<file path="config.mk">
export PLATFORM = ihp-sg13g2
export DESIGN_NAME = instruction_fetch
export DESIGN_NICKNAME = d
export VERILOG_FILES = /design/src/rtl/instruction_fetch.sv
export SDC_FILE = /design/constraint.sdc
export NUM_CORES = 1
export LEC_CHECK = 0
export BUFFER_PORTS_ARGS = -buffer_cell sg13g2_buf_2
export CAP_MARGIN = 20
export CORE_MARGIN = 24
export CORE_UTILIZATION = 58
export DETAILED_ROUTE_END_ITERATION = 16
export GPL_ROUTABILITY_DRIVEN = 0
export GPL_TIMING_DRIVEN = 0
export PLACE_DENSITY = 0.83
export SLEW_MARGIN = 20
export SYNTH_ARGS = -nofsm -noshare
export SYNTH_HDL_FRONTEND = slang
export SYNTH_SLANG_ARGS = --single-unit
</file>
<file path="constraint.sdc">
create_clock -name clk -period 1.9 [get_ports clk]
set_clock_uncertainty 0.05 [all_clocks]
set_input_delay 0.57 -clock clk [delete_from_list [all_inputs] [get_ports clk]]
set_output_delay 0.57 -clock clk [all_outputs]
set_load 0.05 [all_outputs]
</file>
<file path="src/rtl/instruction_fetch.sv">
// Instruction fetch front end: drives the PC into a synchronous-read memory,
// tracks the single in-flight read, and buffers returned words in a 2-deep FIFO.
module instruction_fetch #(
  parameter int              DWIDTH   = 32,
  parameter int              MEMDEPTH = 1024,
  parameter int              AWIDTH   = $clog2(MEMDEPTH),
  parameter logic [DWIDTH-1:0] RESET_PC = '0
) (
  input  logic              clk,
  input  logic              reset,
  output logic [DWIDTH-1:0] addressOut,
  input  logic [DWIDTH-1:0] instructionIn,
  input  logic              redirectValid,
  input  logic [DWIDTH-1:0] redirectPc,
  output logic              instrValid,
  input  logic              instrReady,
  output logic [DWIDTH-1:0] instrOut,
  output logic [DWIDTH-1:0] pcOut
);

  typedef struct packed {
    logic [DWIDTH-1:0] instr;
    logic [DWIDTH-1:0] pc;
  } entry_t;

  entry_t [1:0]      fifo;
  logic [1:0]        count;
  logic [DWIDTH-1:0] fetchPc;
  logic [DWIDTH-1:0] inflightPc;
  logic              inflight;

  logic       pop, push, issue, wrIdx;
  logic [2:0] credit;

  assign pop    = instrValid && instrReady;
  assign push   = inflight;
  // Slots already promised to buffered or in-flight words, net of this cycle's pop.
  assign credit = {1'b0, count} + {2'b0, inflight} - {2'b0, pop};
  assign issue  = reset && !redirectValid && (credit < 3'd2);
  // Pushed word lands behind whatever survives this cycle's pop.
  assign wrIdx  = (count == 2'd2) || (count == 2'd1 && !pop);

  assign instrValid = (count != 2'd0);
  assign instrOut   = fifo[0].instr;
  assign pcOut      = fifo[0].pc;
  assign addressOut = {{(DWIDTH-AWIDTH){1'b0}}, fetchPc[AWIDTH+1:2]};

  logic unused_redirect_lsbs;
  assign unused_redirect_lsbs = ^redirectPc[1:0];

  always_ff @(posedge clk) begin
    if (!reset) begin
      fetchPc    <= RESET_PC;
      inflight   <= 1'b0;
      inflightPc <= '0;
      count      <= 2'd0;
      fifo       <= '0;
    end else if (redirectValid) begin
      // Flush: the word returning next cycle belongs to the old path.
      fetchPc  <= {redirectPc[DWIDTH-1:2], 2'b00};
      inflight <= 1'b0;
      count    <= 2'd0;
    end else begin
      inflight <= issue;
      if (issue) begin
        inflightPc <= fetchPc;
        fetchPc    <= fetchPc + DWIDTH'(4);
      end
      count <= count + {1'b0, push} - {1'b0, pop};
      if (pop)
        fifo[0] <= fifo[1];
      if (push)
        fifo[wrIdx] <= '{instr: instructionIn, pc: inflightPc};
    end
  end

endmodule

</file>
==> results of run 1 <==
report_power, final:
group / switching (W) / internal [W]
sequential: 0.0000644 / 0.00556
clock: 0.00123 / 0.00250
combinational: 0.000528 / 0.000315
layer usage:
| layer | share of wire | vias to the layer above | global-route usage |
|---|---|---|---|
| Metal2 | 0.53 | 3773 | 0.252 |
| Metal1 | - | 4514 | - |
| Metal4 | 0.032 | 3 | 0.000257 |
| Metal5 | 0.00039 | - | 0 |
| Metal3 | 0.44 | 189 | 0.158 |
sequential cells by signal, summed over array words and instances (netlist names):
signal      cells
instrOut       32
fetchPc        30
inflight        1
inflightPc     30
pcOut          32
fifo           62
count           2
synthesized netlist by cell type (9+ instances only):
cell             instances  area (um^2)
sg13g2_dfrbpq_1        189         9260
sg13g2_buf_8            15          354
sg13g2_a21oi_1          88          798
sg13g2_buf_2            33          299
sg13g2_buf_4             9          131
sg13g2_xnor2_1          14          203
sg13g2_a221oi_1         62          900
sg13g2_buf_1           135          980
sg13g2_nor3_1           11         99.8
sg13g2_nand3b_1         62          787
sg13g2_and2_1           32          290
sg13g2_nand3_1          14          127
sg13g2_o21ai_1          90          816
sg13g2_mux2_1           38          689
sg13g2_nand2b_1         67          608
sg13g2_nor2_1           17          123
sg13g2_nand2_1          79          573
sg13g2_inv_1            72          392
final cells by class:
cell class                      count  area [um^2]  area share
Clock inverter                      3         16.3    0.000704
Inverter                           72          392      0.0169
Timing Repair Buffer              219         1860      0.0802
Clock buffer                       49         1500      0.0648
Tie cell                          211         1530      0.0660
Buffer                            195         1910      0.0825
Multi-Input combinational cell    627         6720       0.290
Sequential cell                   189         9260       0.399
logic make-up after synthesis:
family | after synthesis | synth area share
and+or+nand+nor | 325 | 0.174
buffers and inverters | 267 | 0.125
AOI/OAI and AO/OA | 245 | 0.141
DFF | 189 | 0.506
muxes | 38 | 0.0377
xor gates and xnor gates | 19 | 0.0151
other | 2 | 0.000794
metrics by stage:
| stage | total power (W) | utilization | std cells | hold slack, ns | TNS (ns) |
|---|---|---|---|---|---|
| after floorplan | 0.00623 | - | 1294 | 0.207 | 0 |
| final | 0.0102 | 0.753 | 1565 | 0.230 | 0 |
| after detailed placement | 0.00649 | 0.702 | 1510 | 0.221 | -33.03 |
| after global routing | 0.0105 | 0.753 | 1565 | 0.238 | -0.00408 |
| after CTS | 0.0102 | 0.752 | 1562 | 0.230 | 0 |
| after global placement | 0.00645 | 0.684 | 1433 | 0.217 | 0 |
cells in the final DEF, fill, tap and decap left out:
cell type / instances
sg13g2_buf_1: 207
sg13g2_dfrbpq_1: 189
sg13g2_tiehi: 189
sg13g2_buf_2: 178
sg13g2_o21ai_1: 90
sg13g2_a21oi_1: 88
sg13g2_nand2_1: 79
sg13g2_inv_1: 75
sg13g2_nand2b_1: 67
sg13g2_nand3b_1: 62
sg13g2_a221oi_1: 62
sg13g2_buf_8: 49
sg13g2_mux2_1: 38
sg13g2_and2_1: 32
sg13g2_tielo: 22
sg13g2_buf_16: 19
sg13g2_nor2_1: 17
sg13g2_xnor2_1: 14
sg13g2_nand3_1: 14
sg13g2_nor3_1: 11
sg13g2_buf_4: 10
sg13g2_nor2b_1: 8
sg13g2_and3_1: 8
sg13g2_nand4_1: 8
sg13g2_nor4_2: 8
sg13g2_xor2_1: 5
sg13g2_and4_1: 4
sg13g2_nor4_1: 4
sg13g2_a21o_1: 2
sg13g2_or2_1: 1
sg13g2_nor2b_2: 1
sg13g2_a21o_2: 1
sg13g2_a21oi_2: 1
sg13g2_and2_2: 1
sg13g2_a22oi_1: 1
worst paths after layout:
kind | slack (ns) | from | to
setup / recovery | 0.08 | count[0] | fifo[85]
hold reg to reg | 0.23 | pcOut[1] | pcOut[1]
hold / removal | 0.23 | pcOut[1] | pcOut[1]
setup reg to reg | 0.08 | count[0] | fifo[85]
timing repair:
item	4_1_cts	5_1_grt
setup buffers	0	1
endpoints found under the hold margin	0	0
pin swaps	0	0
resized for setup	3	8
setup endpoints to repair	48	48
==> Implementation_results.wiki, run 1 <==
{| class="wikitable"
! Metric !! Value
|-
| Worst Slack Setup Final || slightly above 0.08 ns
|-
| Ant diodes || 0
|-
| Hold violation total from the final report || 0
|-
| GRT Util Overall || 0.100
|-
| Type of the setup path with the least slack || reg -> reg
|-
| Global route total overflow || 0
|-
| Most common flop cell mapped by yosys || sg13g2_dfrbpq_1
|-
| Vias post-DR || 8,479
|-
| Proportion of layout cells with a drive suffix above 1 || 0.171
|-
| Maximum cell stage delay along the critical path || approximately 0.23 ns
|-
| Total Nets Final || 1,632
|-
| Clock tree root driver cell || sg13g2_buf_8
|-
| Largest net degree at the start of global routing || 17
|-
| Maxcap violations || 0
|-
| Yosys warnings || 1
|-
| Number of antenna violations at the first check in global routing || 0
|-
| Leakage Power || 621 nW
|-
| Hold Path Stages || 1
|-
| Worst hold path class || reg -> reg
|-
| Critical path buffers and inverters || 7
|-
| Number of setup violations in the final report || 0
|-
| Critical path, cell by cell || nor2b_2, nand2b_1, buf_4, buf_2, a21oi_1, buf_8, buf_8, buf_4, buf_8, buf_2, nand2_1, a21oi_1
|-
| Time the worst path needs with I/O delays and setup || 1.82 ns
|-
| Crit-path max FO || 8
|-
| Power Dens Cells || 440 nW/um^2
|-
| Number of buffers inserted during clock tree synthesis || 49
|-
| Count of mapped cells out of synthesis || 1,085
|-
| Launching element type of the critical path || flip-flop
|-
| DP Area || approximately 22,000 um^2
|-
| Pre-CTS setup slack || -0.582 ns
|-
| Headroom to the max-slew limit || 0.895
|-
| Number of buffers inserted by hold repair at cts || 0
|-
| Worst-Margin Slew || about 0.26 ns
|-
| TritonCTS clock tree || built
|-
| Type of element capturing the critical path || flip-flop
|-
| Wire length of the first global-routing pass || 59.4 mm
|-
| I/O pin cnt || 165
|-
| Arrival time of data at the critical path endpoint || approximately 2.0 ns
|-
| Detailed-routing wirelength on Metal2 || 20.2 mm
|-
| Row count || 46
|-
| Count of input and output buffers || between 100 and 150
|-
| Fill count || roughly 1,300
|-
| Post-synthesis cell type count || 35
|-
| Remaining antenna violation count || 0
|-
| Detailed-route DRC error count || 0
|-
| Initial core utilization || 0.594
|-
| Estimated wirelength of the detail-placed design || 30.1 mm
|-
| Cell count along the critical path || 12
|-
| Clock-pin transition on the worst setup and hold timing paths || 0.03 ns
|-
| Slowest cell on the critical path || sg13g2_dfrbpq_1
|-
| CTS sink count || 189
|-
| Area enclosed by the die boundary || 50,900 um^2
|-
| Mean number of vias per cell || 5.42
|-
| Clock latency on the worst-skew pair || roughly 0.37 ns
|-
| Wire length reported by the detailed router || 38.5 mm
|-
| Final design instance area without fill || 23,200 um^2
|-
| WL per Instance || roughly 25 um
|-
| Detailed-routed wire length on Metal3 || approximately 17 mm
|-
| Worst path most repeated cell || sg13g2_buf_8
|-
| Pins over their fanout limit || 1
|-
| Kind of cell with the highest combined delay on the critical path || buffers and inverters
|-
| Worst voltage drop across the vdd grid || 6.86 mV
|-
| Total standard cell area after synthesis || 18,300 um^2
|-
| Number of flip-flops and latches in the synthesized netlist || about 190
|-
| Reg2Reg Depth || 12
|-
| Post-synthesis sequential area ratio || 0.506
|-
| Router iterations before antenna repair || 5
|-
| Failing checks || fanout limit
|-
| Violation count after the first detailed-route iteration || 510
|-
| Status || complete, but fails checks
|-
| Achievable frequency || 0.550 GHz
|-
| Average cell area after synthesis || 16.9 um^2
|-
| Die Y-Extent || 226 um
|-
| H-Tree Level Count || 5
|-
| Total Metal4 wirelength after detailed routing || 1.24 mm
|-
| Die Width || 226 um
|-
| Area inside the core boundary || 30,800 um^2
|-
| Portion of the clock cycle consumed by the worst path in the final layout || 0.956
|-
| Required time at the worst-slack endpoint || 2.07 ns
|-
| TAP cells || 0
|-
| Number of max-slew violations in the final report || 0
|-
| Number of global-route vias before repair || 8,752
|-
| Maximum buffer depth of the clock tree || 3
|-
| Area growth from synthesis to layout || 26.9%
|}
(Power assumes the default switching activity.)
==> run 2: changes to the inputs <==
--- a/config.mk
+++ b/config.mk
@@ -9,10 +9,12 @@
 export CAP_MARGIN = 20
 export CORE_MARGIN = 24
 export CORE_UTILIZATION = 58
+export CTS_CLUSTER_SIZE = 6
 export DETAILED_ROUTE_END_ITERATION = 16
 export GPL_ROUTABILITY_DRIVEN = 0
 export GPL_TIMING_DRIVEN = 0
 export PLACE_DENSITY = 0.83
+export SETUP_SLACK_MARGIN = 0.5
 export SLEW_MARGIN = 20
 export SYNTH_ARGS = -nofsm -noshare
 export SYNTH_HDL_FRONTEND = slang
==> Implementation_results.wiki, run 2 (same netlist as run 1, synthesis figures left out) <==
{| class="wikitable"
! Metric !! Value
|-
| Status || complete, but fails checks
|-
| Failing checks || fanout limit
|-
| Ant diodes || 0 (unchanged)
|-
| Most used cells in the layout excluding fill and tap cells || 189 x sg13g2_tiehi, 170 x sg13g2_buf_1, 157 x sg13g2_buf_2, 155 x sg13g2_dfrbpq_1, 151 x sg13g2_buf_8
|-
| Wire length of the first global-routing pass || 63.6 mm (+7.0%)
|-
| Estimated wirelength of the detail-placed design || 30.6 mm (+1.6%)
|-
| Number of placed instances, taps included || 1,511 (+0.066%)
|-
| Type of the setup path with the least slack || reg -> reg
|-
| Hold violation total from the final report || 0 (unchanged)
|-
| Row count || 46 (unchanged)
|-
| Area inside the core boundary || 30,800 um^2 (unchanged)
|-
| Initial core utilization || 0.594 (unchanged)
|-
| Violation count after the first detailed-route iteration || 1,114 (+120%)
|-
| Detailed-routed wire length on Metal3 || 21.8 mm (+28%)
|-
| Count of input and output buffers || 139 (unchanged)
|-
| Total Nets Final || 1,720 (+5.4%)
|-
| Worst voltage drop across the vdd grid || 6.49 mV (-5.5%)
|-
| Setup repair after global routing missed its margin || true
|-
| Area enclosed by the die boundary || 50,900 um^2 (unchanged)
|-
| GRT Util Overall || 0.108 (+0.00850)
|-
| Time the worst path needs with I/O delays and setup || 1.62 ns (-0.200 ns)
|-
| Total Metal4 wirelength after detailed routing || 7.04 mm (+470%)
|-
| Crit-path max FO || 7 (-1)
|-
| CTS sink count || 189 (unchanged)
|-
| Maxcap violations || 0 (unchanged)
|-
| Number of max-slew violations in the final report || 0 (unchanged)
|-
| Power Dens Cells || 392 nW/um^2 (-11%)
|-
| Post-Layout Cell Count || 1,653 (+5.6%)
|-
| Portion of the clock cycle consumed by the worst path in the final layout || 0.851 (-0.105)
|-
| Leakage Power || 557 nW (-10%)
|-
| Die Width || 226 um (unchanged)
|-
| Total chip power || 0.0108 W (+5.8%)
|-
| Detailed-route DRC error count || 0 (unchanged)
|-
| Worst-Margin Slew || 0.281 ns (+0.0183 ns)
|-
| Max reg flops || 62 (unchanged)
|-
| I/O pin cnt || 165 (unchanged)
|-
| Number of antenna violations at the first check in global routing || 0 (unchanged)
|-
| Maximum buffer depth of the clock tree || 3 (unchanged)
|-
| Arrival time of data at the critical path endpoint || 1.79 ns (-0.20 ns)
|-
| Number of buffers inserted by hold repair at cts || 0 (unchanged)
|-
| Wire length reported by the detailed router || 58.3 mm (+51%)
|-
| TritonCTS clock tree || built
|-
| TAP cells || 0 (unchanged)
|-
| Remaining antenna violation count || 0 (unchanged)
|-
| Router iterations before antenna repair || 5 (unchanged)
|-
| Clock latency on the worst-skew pair || 0.38 ns (about the same)
|-
| Launching element type of the critical path || flip-flop
|-
| Detailed-routing wirelength on Metal2 || 29.3 mm (+45%)
|-
| Vias post-DR || 10,700 (+26%)
|-
| Area growth from synthesis to layout || 50.6%
|-
| Leading cell type in the layout, fill and taps excluded || sg13g2_tiehi
|-
| Headroom to the max-slew limit || 0.888 (-0.00728)
|-
| Largest Register || fifo
|-
| Largest net degree at the start of global routing || 17 (unchanged)
|-
| Proportion of layout cells with a drive suffix above 1 || 0.318 (+0.147)
|-
| Number of buffers inserted during clock tree synthesis || 49 (unchanged)
|-
| Required time at the worst-slack endpoint || 2.07 ns (about the same)
|-
| H-Tree Level Count || 5 (unchanged)
|-
| Clock tree root driver cell || sg13g2_buf_8
|-
| Die Y-Extent || 226 um (unchanged)
|-
| Mean number of vias per cell || 6.47 (+19%)
|-
| Achievable frequency || 0.618 GHz (+12%)
|-
| Type of element capturing the critical path || flip-flop
|-
| Pins over their fanout limit || 1 (unchanged)
|-
| Clock-pin transition on the worst setup and hold timing paths || 0.03 ns (about the same)
|-
| Number of global-route vias before repair || 9,112 (+4.1%)
|-
| WL per Instance || 35.3 um (+43%)
|-
| Worst hold path class || reg -> reg
|-
| Number of setup violations in the final report || 0 (unchanged)
|-
| Global route total overflow || 0 (unchanged)
|}
## run 2: cell count changes in the layout (fill, tap and decap cells not counted), sizes merged
cell and delta:
buf +88
## run 2: timing repair
action | CTS | global route
pin swaps | 2 | 90
endpoints found under the setup margin | 219 | 245
gates resized for setup | 201 | 352
setup buffers | 25 | 64
## run 2: cell type report
cell class              instances  area [um^2]
plain buffers                 195         2770
clock buffers                  49         1500
clock inverters                 3         16.3
fillers                       684         3260
inverters                      72          405
multi-input cells             627         7200
flip-flops and latches        189         9320
tie cells                     211         1530
repair buffers                307         4800
## run 2: metal layers
metal,GRT usage,up-vias,share of wire
Metal1,-,4707,-
Metal2,0.280,5076,0.50
Metal3,0.164,903,0.37
Metal4,0.00343,15,0.12
Metal5,0,-,0.0016
## run 2: final timing paths
check | start | slack (ns) | end | depth (start not counted)
setup / recovery | count[1] | 0.28 | instrOut[9] | 10
hold / removal | pcOut[1] | 0.24 | pcOut[1] | 1
setup reg to reg | count[1] | 0.28 | instrOut[9] | 10
hold reg to reg | pcOut[1] | 0.24 | pcOut[1] | 1
## run 2: power by group
| group | total [W] | internal, W | switching [W] |
|---|---|---|---|
| clock | 0.00387 | 0.00251 | 0.00136 |
| sequential | 0.00565 | 0.00557 | 0.0000778 |
| combinational | 0.00128 | 0.000596 | 0.000680 |
| total | 0.0108 | 0.00867 | 0.00212 |
## run 2: stage by stage
| stage | hold WS (ns) | instance area (um^2) | setup WS, ns | TNS (ns) | utilization |
|---|---|---|---|---|---|
| after global routing | 0.242 | 27500 | 0.213 | 0 | 0.894 |
| after global placement | 0.217 | 21200 | 0.177 | 0 | 0.688 |
| after CTS | 0.227 | 24600 | 0.418 | 0 | 0.797 |
| final | 0.238 | 27500 | 0.283 | 0 | 0.894 |
| after floorplan | 0.207 | 19900 | 0.491 | 0 | - |
| after detailed placement | 0.217 | 21800 | -0.611 | -33.45 | 0.706 |
## run 2: critical path, cell delays in order, from the launching register on
cell and delay, ns:
sg13g2_dfrbpq_1 0.19, sg13g2_buf_8 0.08, sg13g2_or2_1 0.10, sg13g2_buf_1 0.08, sg13g2_buf_1 0.08, sg13g2_nand2_2 0.06
sg13g2_a21o_1 0.16, sg13g2_buf_8 0.12, sg13g2_buf_2 0.10, sg13g2_o21ai_1 0.25, sg13g2_a221oi_1 0.19
==> run 3: changes to the inputs <==
--- a/config.mk
+++ b/config.mk
@@ -8,12 +8,12 @@
 export BUFFER_PORTS_ARGS = -buffer_cell sg13g2_buf_2
 export CAP_MARGIN = 20
 export CORE_MARGIN = 24
-export CORE_UTILIZATION = 58
+export CORE_UTILIZATION = 40
+export CTS_BUF_LIST = sg13g2_buf_8
 export CTS_CLUSTER_SIZE = 6
 export DETAILED_ROUTE_END_ITERATION = 16
 export GPL_ROUTABILITY_DRIVEN = 0
 export GPL_TIMING_DRIVEN = 0
-export PLACE_DENSITY = 0.83
 export SETUP_SLACK_MARGIN = 0.5
 export SLEW_MARGIN = 20
 export SYNTH_ARGS = -nofsm -noshare
==> constraint.sdc (replaced) <==
create_clock -name clk -period 2 [get_ports clk]
set_clock_uncertainty 0.05 [all_clocks]
set_input_delay 0.6 -clock clk [delete_from_list [all_inputs] [get_ports clk]]
set_output_delay 0.6 -clock clk [all_outputs]
set_load 0.05 [all_outputs]
==> Implementation_results.wiki, run 3 (same netlist as run 1, synthesis figures left out) <==
{| class="wikitable"
! Metric !! Value
|-
| Status || complete, but fails checks
|-
| Failing checks || fanout limit
|-
| Number of antenna violations at the first check in global routing || 0 (unchanged)
|-
| Type of the setup path with the least slack || in -> reg
|-
| Row count || 55 (+20%)
|-
| Ant diodes || 0 (unchanged)
|-
| Critical path, cell by cell || buf_8, nor2b_2, nand2b_1, buf_8, buf_16, a21oi_2, buf_8, buf_16, buf_16, buf_8, buf_8, nand2_1, a21oi_1
|-
| Worst path most repeated cell || sg13g2_buf_8
|-
| Remaining antenna violation count || 0 (unchanged)
|-
| Maxcap violations || 0 (unchanged)
|-
| GRT Util Overall || 0.0766 (-0.0319)
|-
| Max reg flops || 62 (unchanged)
|-
| Largest net degree at the start of global routing || 17 (unchanged)
|-
| Final design instance area without fill || 23,800 um^2 (-14%)
|-
| Power Dens Cells || 382 nW/um^2 (-2.5%)
|-
| Count of input and output buffers || 139 (unchanged)
|-
| Violation count after the first detailed-route iteration || 386 (-65%)
|-
| Worst-Margin Slew || 0.266 ns (-0.0153 ns)
|-
| Achievable frequency || 0.673 GHz
|-
| Initial core utilization || 0.412 (-0.182)
|-
| Metal4 capacity usage during global routing || 0 (-0.00343)
|-
| GR Layer Usage Metal2 || 0.187 (-0.0924)
|-
| Mean number of vias per cell || 5.33 (-18%)
|-
| Worst hold path class || reg -> reg
|-
| DP Area || 21,600 um^2 (-0.50%)
|-
| Required time at the worst-slack endpoint || 2.13 ns (+0.06 ns)
|-
| Total Nets Final || 1,639 (-4.7%)
|-
| Time the worst path needs with I/O delays and setup || 1.49 ns
|-
| Arrival time of data at the critical path endpoint || 1.61 ns (-0.18 ns)
|-
| Leakage Power || 1430 nW (+160%)
|-
| Number of buffers inserted during clock tree synthesis || 49 (unchanged)
|-
| Launching element type of the critical path || primary input
|-
| Largest Register || fifo
|-
| Slowest cell on the critical path || sg13g2_buf_8
|-
| Proportion of layout cells with a drive suffix above 1 || 0.220 (-0.0981)
|-
| Area growth from synthesis to layout || 30.0%
|-
| Portion of the clock cycle consumed by the worst path in the final layout || 0.743
|-
| Most used cells in the layout excluding fill and tap cells || 189 x sg13g2_tiehi, 187 x sg13g2_buf_2, 182 x sg13g2_dfrbpq_1, 179 x sg13g2_buf_1, 90 x sg13g2_o21ai_1
|-
| Number of setup violations in the final report || 0 (unchanged)
|-
| Clock tree root driver cell || sg13g2_buf_8
|-
| Maximum buffer depth of the clock tree || 3 (unchanged)
|-
| Die Width || 262 um (+16%)
|-
| Clock-pin transition on the worst setup and hold timing paths || 0.03 ns (about the same)
|-
| Area enclosed by the die boundary || 68,600 um^2 (+35%)
|-
| Most Used Layer, Global Route || Metal2
|-
| Detailed-route DRC error count || 0 (unchanged)
|-
| Setup repair after global routing missed its margin || true
|-
| Global route total overflow || 0 (unchanged)
|-
| Crit-path max FO || 8 (+1)
|-
| TAP cells || 0 (unchanged)
|-
| Total negative slack for setup checks || 0 ns (unchanged)
|-
| Leading cell type in the layout, fill and taps excluded || sg13g2_tiehi
|-
| WL per Instance || 25.7 um (-27%)
|-
| H-Tree Level Count || 5 (unchanged)
|-
| Type of element capturing the critical path || flip-flop
|-
| Die Y-Extent || 262 um (+16%)
|-
| GR Metal3 Demand/Resource || 0.125 (-0.0385)
|-
| Headroom to the max-slew limit || 0.894 (+0.00611)
|-
| TritonCTS clock tree || built
|-
| Wire length of the first global-routing pass || 60.5 mm (-4.9%)
|-
| Maximum cell stage delay along the critical path || 0.11 ns (-0.14 ns)
|-
| Hold violation total from the final report || 0 (unchanged)
|-
| CTS sink count || 189 (unchanged)
|-
| Number of max-slew violations in the final report || 0 (unchanged)
|-
| Pins over their fanout limit || 1 (unchanged)
|-
| Wire length reported by the detailed router || 40.4 mm (-31%)
|-
| Clock latency on the worst-skew pair || 0.31 ns (-0.07 ns)
|-
| I/O pin cnt || 165 (unchanged)
|-
| Area inside the core boundary || 44,400 um^2 (+44%)
|-
| Number of buffers inserted by hold repair at cts || 0 (unchanged)
|-
| Vias post-DR || 8,386 (-22%)
|-
| Estimated wirelength of the detail-placed design || 31.5 mm (+2.9%)
|-
| Share of the core filled with cells in the final layout || 0.535 (-0.359)
|-
| Number of global-route vias before repair || 8,709 (-4.4%)
|-
| Router iterations before antenna repair || 4 (-1)
|-
| Worst voltage drop across the vdd grid || 8.24 mV (+27%)
|}
## run 3: final cells by class
type | instances | area [um^2]
sequential | 189 | 9270
timing repair buffer | 226 | 2450
inverter | 72 | 392
fill | 2533 | 20600
tie | 211 | 1530
clock inverter | 3 | 16.3
multi-input combinational | 627 | 6900
buffer | 195 | 2060
clock buffer | 49 | 1160
## run 3: metrics by stage
| stage | total power, W | setup slack, ns | std cells | hold WS (ns) |
|---|---|---|---|---|
| after detailed placement | 0.00619 | -0.516 | 1512 | 0.221 |
| after CTS | 0.00910 | 0.500 | 1567 | 0.229 |
| after global placement | 0.00614 | 0.197 | 1433 | 0.218 |
| after floorplan | 0.00592 | 0.508 | 1294 | 0.207 |
| final | 0.00908 | 0.515 | 1572 | 0.227 |
| after global routing | 0.00937 | 0.464 | 1572 | 0.237 |
## run 3: critical path: cells and delay by family
kind / cells / cell delay (ns)
simple gates: 3 / 0.20
compound gates: 2 / 0.15
buf+inv: 8 / 0.66
## run 3: metal layers
metal / vias to the layer above / wire, um
Metal5: - / 0
Metal4: 0 / 651
Metal3: 111 / 18200
Metal2: 3740 / 21600
Metal1: 4535 / -
## run 3: timing repair
action | CTS | global route
endpoints found under the setup margin | 169 | 154
hold endpoints to repair | 0 | 0
cloned | 0 | 0
pin swaps | 2 | 19
setup buffers | 3 | 5
gates resized for setup | 61 | 84
## run 3: power breakdown
part	switching (W)	total [W]	internal, W
combinational	0.000508	0.000834	0.000326
clock	0.00110	0.00290	0.00180
sequential	0.0000639	0.00535	0.00528
total	0.00167	0.00908	0.00741
## run 3: path summary, 6_finish.rpt
path | from | end | slack, ns | cells past startpoint
worst max register to register | inflight | fetchPc[11] | 0.54 | 9
worst min register to register | pcOut[0] | pcOut[0] | 0.23 | 1
worst max-delay path | instrReady | fifo[121] | 0.51 | 13
worst min-delay path | pcOut[0] | pcOut[0] | 0.23 | 1
